<file path="config.mk">
export PLATFORM = asap7
export DESIGN_NAME = period_meter
export DESIGN_NICKNAME = d
export VERILOG_FILES = /design/src/rtl/period_meter_pkg.sv /design/src/rtl/sync_edge_det.sv /design/src/rtl/period_meter.sv
export SDC_FILE = /design/constraint.sdc
export NUM_CORES = 1
export LEC_CHECK = 0
export BUFFER_PORTS_ARGS = -buffer_cell BUFx3_ASAP7_75t_R
export CAP_MARGIN = 20
export CORE_ASPECT_RATIO = 0.5
export CORE_MARGIN = 1.2
export CORE_UTILIZATION = 43
export CORNER = BC
export CTS_BUF_LIST = BUFx16f_ASAP7_75t_R
export CTS_CLUSTER_DIAMETER = 25
export DETAILED_ROUTE_END_ITERATION = 10
export PLACE_DENSITY = 0.68
export RECOVER_POWER = 50
export SLEW_MARGIN = 20
export SYNTH_ARGS = -nofsm -noshare
export SYNTH_HDL_FRONTEND = slang
export SYNTH_SLANG_ARGS = --single-unit
</file>
<file path="constraint.sdc">
# times in ps, capacitances in fF
create_clock -name clk -period 265 [get_ports clk]
set_input_delay 66.25 -clock clk [delete_from_list [all_inputs] [get_ports clk]]
set_output_delay 66.25 -clock clk [all_outputs]
set_load 3 [all_outputs]
</file>
<file path="src/rtl/period_meter_pkg.sv">
`default_nettype none
// ============================================================================
// period_meter_pkg : state encoding and default timing constants for period_meter
// Rev 1.0
// ============================================================================
package period_meter_pkg;

   typedef enum logic [1:0] {
      WAIT_FIRST = 2'd0,
      MEASURE    = 2'd1,
      TIMEOUT    = 2'd2
   } state_t;

   localparam int unsigned CLK_HZ          = 100_000_000;
   localparam int unsigned DEF_EXP_PERIOD  = CLK_HZ / 10;
   localparam int unsigned DEF_TOL         = 1_000;
   localparam int unsigned DEF_TIMEOUT_CYC = 12_000_000;
   localparam int unsigned DEF_LOCK_CNT    = 3;

endpackage
`default_nettype wire

</file>
<file path="src/rtl/sync_edge_det.sv">
`default_nettype none
// ============================================================================
// sync_edge_det : two-flop synchroniser plus history flop, rising-edge pulse out
// Rev 1.0
// ============================================================================
module sync_edge_det (
   input  logic clk,
   input  logic rst_n,
   input  logic din,
   output logic rise
);

   logic s1;
   logic s2;
   logic s3;

   always_ff @(posedge clk or posedge rst_n) begin
      if (rst_n) begin
         s1 <= 1'b0;
         s2 <= 1'b0;
         s3 <= 1'b0;
      end else begin
         s1 <= din;
         s2 <= s1;
         s3 <= s2;
      end
   end

   assign rise = s2 & ~s3;

endmodule
`default_nettype wire

</file>
<file path="src/rtl/period_meter.sv">
`default_nettype none
// ============================================================================
// period_meter : measures clk cycles between rising edges of a slow input
// Rev 1.0
// ============================================================================
module period_meter
   import period_meter_pkg::*;
#(
   parameter int          CNT_W       = 24,
   parameter int unsigned EXP_PERIOD  = DEF_EXP_PERIOD,
   parameter int unsigned TOL         = DEF_TOL,
   parameter int unsigned TIMEOUT_CYC = DEF_TIMEOUT_CYC,
   parameter int unsigned LOCK_CNT    = DEF_LOCK_CNT
) (
   input  logic             clk,
   input  logic             rst_n,
   input  logic             sig_in,
   output logic [CNT_W-1:0] period,
   output logic             period_vld,
   output logic             in_range,
   output logic             locked,
   output logic             timeout
);

   localparam int LOCK_W = (LOCK_CNT < 1) ? 1 : $clog2(LOCK_CNT + 1);

   // Lower bound clamps at zero so the window test stays purely unsigned.
   localparam logic [31:0]       LO_BOUND = (EXP_PERIOD > TOL) ? EXP_PERIOD - TOL : 32'd0;
   localparam logic [31:0]       HI_BOUND = EXP_PERIOD + TOL;
   localparam logic [CNT_W-1:0]  CNT_MAX  = CNT_W'(TIMEOUT_CYC - 1);
   localparam logic [LOCK_W-1:0] LOCK_MAX = LOCK_W'(LOCK_CNT);

   state_t             state;
   state_t             state_nxt;
   logic [CNT_W-1:0]   cnt;
   logic [CNT_W-1:0]   cnt_nxt;
   logic [CNT_W-1:0]   cnt_p1;
   logic [31:0]        cnt_ext;
   logic               rise;
   logic               at_max;
   logic               meas;
   logic               in_range_c;
   logic [LOCK_W-1:0]  lock_ctr;
   logic [LOCK_W-1:0]  lock_ctr_inc;

   sync_edge_det u_sync (
      .clk   (clk),
      .rst_n (rst_n),
      .din   (sig_in),
      .rise  (rise)
   );

   assign cnt_p1       = cnt + CNT_W'(1);
   assign cnt_ext      = 32'(cnt_p1);
   assign at_max       = (cnt == CNT_MAX);
   assign in_range_c   = (cnt_ext >= LO_BOUND) && (cnt_ext <= HI_BOUND);
   assign lock_ctr_inc = (lock_ctr == LOCK_MAX) ? lock_ctr : lock_ctr + LOCK_W'(1);

   // A rise always takes priority over the timeout boundary.
   always_comb begin
      state_nxt = state;
      cnt_nxt   = cnt;
      meas      = 1'b0;
      case (state)
         WAIT_FIRST: begin
            if (rise) begin
               state_nxt = MEASURE;
               cnt_nxt   = '0;
            end else if (at_max) begin
               state_nxt = TIMEOUT;
               cnt_nxt   = '0;
            end else begin
               cnt_nxt   = cnt_p1;
            end
         end
         MEASURE: begin
            if (rise) begin
               meas      = 1'b1;
               cnt_nxt   = '0;
            end else if (at_max) begin
               state_nxt = TIMEOUT;
               cnt_nxt   = '0;
            end else begin
               cnt_nxt   = cnt_p1;
            end
         end
         TIMEOUT: begin
            cnt_nxt = '0;
            if (rise) begin
               state_nxt = MEASURE;
            end
         end
         default: begin
            state_nxt = WAIT_FIRST;
            cnt_nxt   = '0;
         end
      endcase
   end

   always_ff @(posedge clk or posedge rst_n) begin
      if (rst_n) begin
         state      <= WAIT_FIRST;
         cnt        <= '0;
         period     <= '0;
         period_vld <= 1'b0;
         in_range   <= 1'b0;
         locked     <= 1'b0;
         timeout    <= 1'b0;
         lock_ctr   <= '0;
      end else begin
         state      <= state_nxt;
         cnt        <= cnt_nxt;
         period_vld <= meas;
         timeout    <= (state_nxt == TIMEOUT);
         if (meas) begin
            period   <= cnt_p1;
            in_range <= in_range_c;
            if (in_range_c) begin
               lock_ctr <= lock_ctr_inc;
               locked   <= (lock_ctr_inc == LOCK_MAX);
            end else begin
               lock_ctr <= '0;
               locked   <= 1'b0;
            end
         end else if (state_nxt == TIMEOUT) begin
            lock_ctr <= '0;
            locked   <= 1'b0;
         end
      end
   end

endmodule
`default_nettype wire

</file>
==> results of run 1 <==
## worst register-to-register path, stage by stage (launching register included)
cell and delay (ps):
DFFASRHQNx1 42, OR5x1 45, OR3x2 30, OR4x1 30
OA21x2 21, OR3x1 25, OR4x2 40, OAI22x1 14
## Yosys cell counts
library cell	n
XNOR2x2	8
AND4x1	5
OR5x1	6
OA31x2	2
BUFx6f	1
OA21x2	9
OR2x2	8
OR4x1	6
DFFASRHQNx1	58
NAND2x1	5
OR4x2	1
AOI22x1	2
XOR2x2	7
NOR3x1	4
OR3x1	13
AND3x1	5
AO21x1	25
OAI21x1	5
NAND3x1	1
OR3x2	1
BUFx2	9
BUFx3	1
AO22x1	1
AND2x2	50
TIEHIx1	1
OAI22x1	3
OA211x2	3
INVx1	41
NOR2x1	11
## area by class of cell
| cell class | count | area (sq um) | area share |
|---|---|---|---|
| tie | 58 | 2.54 | 0.0467 |
| clock buffer | 9 | 2.89 | 0.0532 |
| inverter | 41 | 1.79 | 0.0330 |
| sequential | 58 | 22.0 | 0.405 |
| clock inverter | 7 | 0.365 | 0.00671 |
| timing repair buffer | 55 | 4.64 | 0.0854 |
| multi-input combinational | 181 | 18.6 | 0.343 |
| tap | 50 | 1.46 | 0.0269 |
## state kept, by name (all words and copies together) (netlist names)
name,cells
u_sync.s1,1
lock_ctr,2
u_sync.s3,1
in_range,1
locked,1
state,2
u_sync.s2,1
period,24
cnt,24
period_vld,1
## worst max path at each step
stage | to | slack, ps | cells past startpoint
finish | locked | 5 | 7
global placement | locked | 9 | 7
detailed placement | lock_ctr[0] | 5 | 7
global route | locked | 0.2 | 7
floorplan | locked | -12 | 8
CTS | locked | 2 | 7
## kinds of logic (layout without fill, tap and decap cells)
family | Yosys count | count (layout) | share of synthesized area
compound gates | 50 | 50 | 0.123
xor+xnor | 15 | 15 | 0.0555
buf+inv | 52 | 112 | 0.0619
flops | 58 | 58 | 0.507
other cells | 1 | 58 | 0.00101
simple gates | 116 | 116 | 0.251
## routing by layer
metal  global-route usage  up-vias
M1                      -     1119
M2                  0.151     1613
M3                  0.120      158
M4                 0.0293       29
M5                 0.0181        0
M6                      0        0
M7                      0        -
## cell usage in the layout (no fill, tap or decap), drive strengths merged
master	synthesis	routed
NOR2	11	11
AND3	5	5
OA21	9	9
AO21	25	25
OAI22	3	3
AO22	1	1
OAI21	5	5
NOR3	4	4
NAND3	1	1
AND2	50	50
OA31	2	2
OR2	8	8
INV	41	48
DFFASRHQN	58	58
AND4	5	5
OR4	7	7
OR5	6	6
OA211	3	3
OR3	14	14
AOI22	2	2
BUF	11	64
NAND2	5	5
XNOR2	8	8
XOR2	7	7
TIEHI	1	58
## metrics by stage
| step | worst slack, ps | util | cell area [sq um] | TNS, ps |
|---|---|---|---|---|
| final | 5.08 | 0.569 | 54.3 | 0 |
| after global routing | 0.186 | 0.569 | 54.3 | 0 |
| after global placement | 9.06 | 0.535 | 51.0 | 0 |
| after CTS | 1.94 | 0.569 | 54.3 | 0 |
| after floorplan | -11.5 | - | 45.8 | -40.3 |
| after detailed placement | 4.91 | 0.535 | 51.0 | 0 |
## power by group through the flow
stage / sequential (uW) / combinational [uW] / clock [uW]
finish: 238 / 129 / 467
global route: 239 / 137 / 485
CTS: 239 / 127 / 471
detailed placement: 242 / 126 / 0
floorplan: 247 / 86.6 / 0
global placement: 242 / 126 / 0
==> run metrics, run 1 <==
WL/cell 1.73 um; Leakage 0.0306 uW; CTS tree done; placer's final routability congestion estimate 0.561; hold path cells 1; total setup buffers inserted after CTS 0; Seq pwr share 0.286; clock root buffer BUFx16f; worst path cell trace OR5x1 > OR3x2 > OR4x1 > OA21x2 > OR3x1 > OR4x2 > OAI22x1; # diodes 0; Top Layer Used M5; share of cells above drive strength 1 0.384; Fin Hold WS 29.1 ps; Area contributors post-synth DFFASRHQNx1 (51%), AND2x2 (10%), AO21x1 (5.0%); CP top delay family simple AND/OR/NAND/NOR gates; WL final 792 um; hold path start sig_in; Final ANT Viol Nets 0; Worst setup SP type flop; Cells after DPL 441; status finished, final reports clean; Synth warnings 1; Reg clk slew, reported paths 8 ps; Worst EP arrival 281 ps; largest net degree at the start of global routing 59; Hold Crit Endpoint u_sync.s1; FILL cells 479; M3 WL 359 um; Hold Vio Cnt, Final 0; All-Layer GR Usage 0.0653; Post-CTS Hold Fix Bufs 0; H-tree lvl count 3; Starting Density 0.454; Post-DP HPWL 581 um; worst path required time 286 ps; DR WL M4 81 um; Peak VDD IR 7.31 mV; register area share after synthesis 0.507; Sink Count 58; Pre-Repair DR Iteration Count 4; Layout area overhead 25.3%; Worst Setup SP cnt[0]; row count 25; top fanout value on the critical path 5; Worst R2R End locked; internal cell power 606 uW; CTS buffer count 9; Vias 2919; post-cts repair resize count 0; Worst setup EP type flop; slew margin rel. 0.384; initial drt markers 78; non-filler cells, final 459; Final #Nets 407; die height 9.50 um; Synth area leader DFFASRHQNx1; sw frac 0.274; Via density 6.36; Buf/Inv on CP 0; global-route wire length before repair 1310 um; period utilization 0.981; core area 95.5 sq um; pwr dens 15400 nW/um^2; # setup viols final 0; Mean Syn Cell Area 0.148 sq um; full die area 158 sq um; combinational power share 0.155; post-synthesis instance area 43.3 sq um; die span in x 16.6 um; Net Switching 228 uW; R2R Path Start cnt[0]; post-synthesis cell type count 29; largest stage delay on the critical path 44 ps; critical path class reg -> reg; fin crit period 260 ps; reg-to-reg setup timing slack 5 ps; DRC 0; number of global-route vias before repair 2687; Max Fclk 3850 MHz; slowest CP cell OR5x1; max_cap viols 0; R2R cell count 7; RSZ-0062 raised after global routing no; Hold Crit Class in -> reg; Worst Max-Slew Pin Slew 197 ps; Port Buffers 30; Power, Total 835 uW; Max Buffers Root-to-Sink 2; IO Pins 31; worst skew pair latency 36 ps; Synth top area share 0.507; Slew Limit Fails 0; flops & latches, synth 58; Worst Skew 3.03 ps; wl on M2 327 um; clock power share 0.560; Post-Syn Instances 292; total gr overflow 0
Power figures use the tool's default switching activity.
==> inputs of run 2 (changes only) <==
--- a/config.mk
+++ b/config.mk
@@ -5,7 +5,7 @@
 export SDC_FILE = /design/constraint.sdc
 export NUM_CORES = 1
 export LEC_CHECK = 0
-export BUFFER_PORTS_ARGS = -buffer_cell BUFx3_ASAP7_75t_R
+export BUFFER_PORTS_ARGS = -buffer_cell BUFx2_ASAP7_75t_R
 export CAP_MARGIN = 20
 export CORE_ASPECT_RATIO = 0.5
 export CORE_MARGIN = 1.2
==> constraint.sdc (replaced) <==
# times in ps, capacitances in fF
create_clock -name clk -period 210 [get_ports clk]
set_input_delay 52.5 -clock clk [delete_from_list [all_inputs] [get_ports clk]]
set_output_delay 52.5 -clock clk [all_outputs]
set_load 3 [all_outputs]
==> run 2 against run 1 <==
  * The run now ends with setup timing unresolved
  * Clock skew rose by 0.26 ps
  * Combinational power rose by 29%
  * Non-clock buffer count rose by 34
  * Global-route usage rose by 0.24 points
  * Largest cell class unchanged
==> run metrics, run 2 (same netlist as run 1, synthesis figures left out) <==
status finished with violations; failing checks setup timing; core area 95.5 sq um (unchanged); Top Registers cnt: 24 flops, period: 24 flops; clock root buffer BUFx16f; Fin Hold WS 14.6 ps (-14.5 ps); Finished Cell Area 57.5 sq um (+5.9%); RSZ-0062 raised after global routing yes; pre-CTS setup slack -43.6 ps (-48.6 ps); DR WL M4 83 um (+2.5%); Via density 6.18 (-2.9%); Sink Count 58 (unchanged); H-tree lvl count 3 (unchanged); WL/cell 1.65 um (-4.5%); full die area 158 sq um (unchanged); All-Layer GR Usage 0.0677 (+0.00240); hold path cells 1 (unchanged); placed inst area 53.8 sq um (+5.4%); top fanout value on the critical path 4 (-1); Leakage 0.0351 uW (+15%); Worst setup EP type flop; Worst Skew 3.29 ps (+0.263 ps); Hold Crit Endpoint u_sync.s1; period utilization 1.23 (+0.253); Reg clk slew, reported paths 8 ps (about the same); Final ANT Viol Nets 0 (unchanged); Worst R2R End lock_ctr[1]; M3 WL 382 um (+6.4%); CTS buffer count 9 (unchanged); fin crit period 259 ps (-0.839 ps); initial drt markers 79 (+1.3%); CTS tree done; row count 25 (unchanged); setup ws final -49.1 ps (-54.2 ps); Slew Limit Fails 0 (unchanged); Worst Max-Slew Pin Slew 85.3 ps (-112 ps); max_cap viols 0 (unchanged); Final #Nets 441 (+8.4%); Hold Crit Class in -> reg; wl on M2 328 um (+0.31%); Max Fclk 3860 MHz (+0.32%); Pre-Repair DR Iteration Count 4 (unchanged); die height 9.50 um (unchanged); worst path required time 231 ps (-55 ps); WL final 812 um (+2.5%); largest stage delay on the critical path 43 ps (about the same); slowest CP cell OR5x1; Starting Density 0.454 (unchanged); total gr overflow 0 (unchanged); Worst EP arrival 280 ps (about the same); Post-DP HPWL 641 um (+10%); Hold Vio Cnt, Final 0 (unchanged); final core utilization 0.602 (+0.0337); R2R cell count 7 (unchanged); worst path cell trace OR5x1 > OR3x2 > OR4x1 > OA21x2 > OR3x1 > OR4x2 > AOI22x1; die span in x 16.6 um (unchanged); global-route wire length before repair 1360 um (+4.0%); placer's final routability congestion estimate 0.561 (about the same); Port Buffers 30 (unchanged); IO Pins 31 (unchanged); DRC 0 (unchanged); # setup viols final 24 (+24); critical path class reg -> reg; Post-CTS Hold Fix Bufs 0 (unchanged); reg-to-reg setup timing slack -49 ps (-54 ps); pwr dens 18600 nW/um^2 (+21%); Layout area overhead 32.7%; R2R Path Start cnt[0]; # diodes 0 (unchanged); hold path start sig_in; Peak VDD IR 5.91 mV (-19%); Max Buffers Root-to-Sink 2 (unchanged); share of cells above drive strength 1 0.447 (+0.0631); number of global-route vias before repair 2955 (+10%); largest net degree at the start of global routing 26 (-56%); worst skew pair latency 37 ps (about the same); Buf/Inv on CP 0 (unchanged); slew margin rel. 0.733 (+0.349); leading cell types in the layout, fill and taps excluded DFFASRHQNx1 (58), TIEHIx1 (58), BUFx3 (53); CP top delay family simple AND/OR/NAND/NOR gates; Vias 3045 (+4.3%); Worst setup SP type flop
==> run 2: stage by stage <==
stage               instances  TNS, ps  power [uW]
CTS                       491     -376        1080
finish                    493     -403        1070
global placement          474     -276         469
floorplan                 349     -536         422
global route              493     -528        1100
detailed placement        474     -331         471
==> run 2: metal layers <==
metal | GRT usage | vias up | share of wire
M1 | - | 1186 | -
M2 | 0.150 | 1685 | 0.40
M3 | 0.133 | 149 | 0.47
M4 | 0.0285 | 25 | 0.10
M5 | 0.0181 | 0 | 0.022
M6 | 0 | 0 | 0
M7 | 0 | - | 0
==> run 2: area by class of cell <==
cell class	instances	area, sq um
clock buffers	9	2.89
clock inverters	7	0.452
fillers	507	38.0
inverters	41	1.79
multi-input cells	181	18.9
flip-flops and latches	58	22.0
well taps	50	1.46
tie cells	58	2.54
repair buffers	89	7.55
==> run 2: worst max path at each step <==
stage | end | cells past startpoint | start
after floorplan | locked | 8 | cnt[5]
after global placement | locked | 7 | cnt[4]
after detailed placement | lock_ctr[1] | 7 | cnt[4]
after CTS | lock_ctr[1] | 7 | cnt[4]
after global routing | lock_ctr[1] | 7 | cnt[0]
final | lock_ctr[1] | 7 | cnt[0]
==> run 2: power by group <==
group	internal (uW)	switching, uW
combinational	80.9	85.8
clock	400	202
sequential	290	10.3
total	771	298
==> run 2: repair_timing <==
action	CTS	global route
pin swaps	3	7
resized for setup	1	1
setup buffers	1	4
endpoints found under the setup margin	26	36
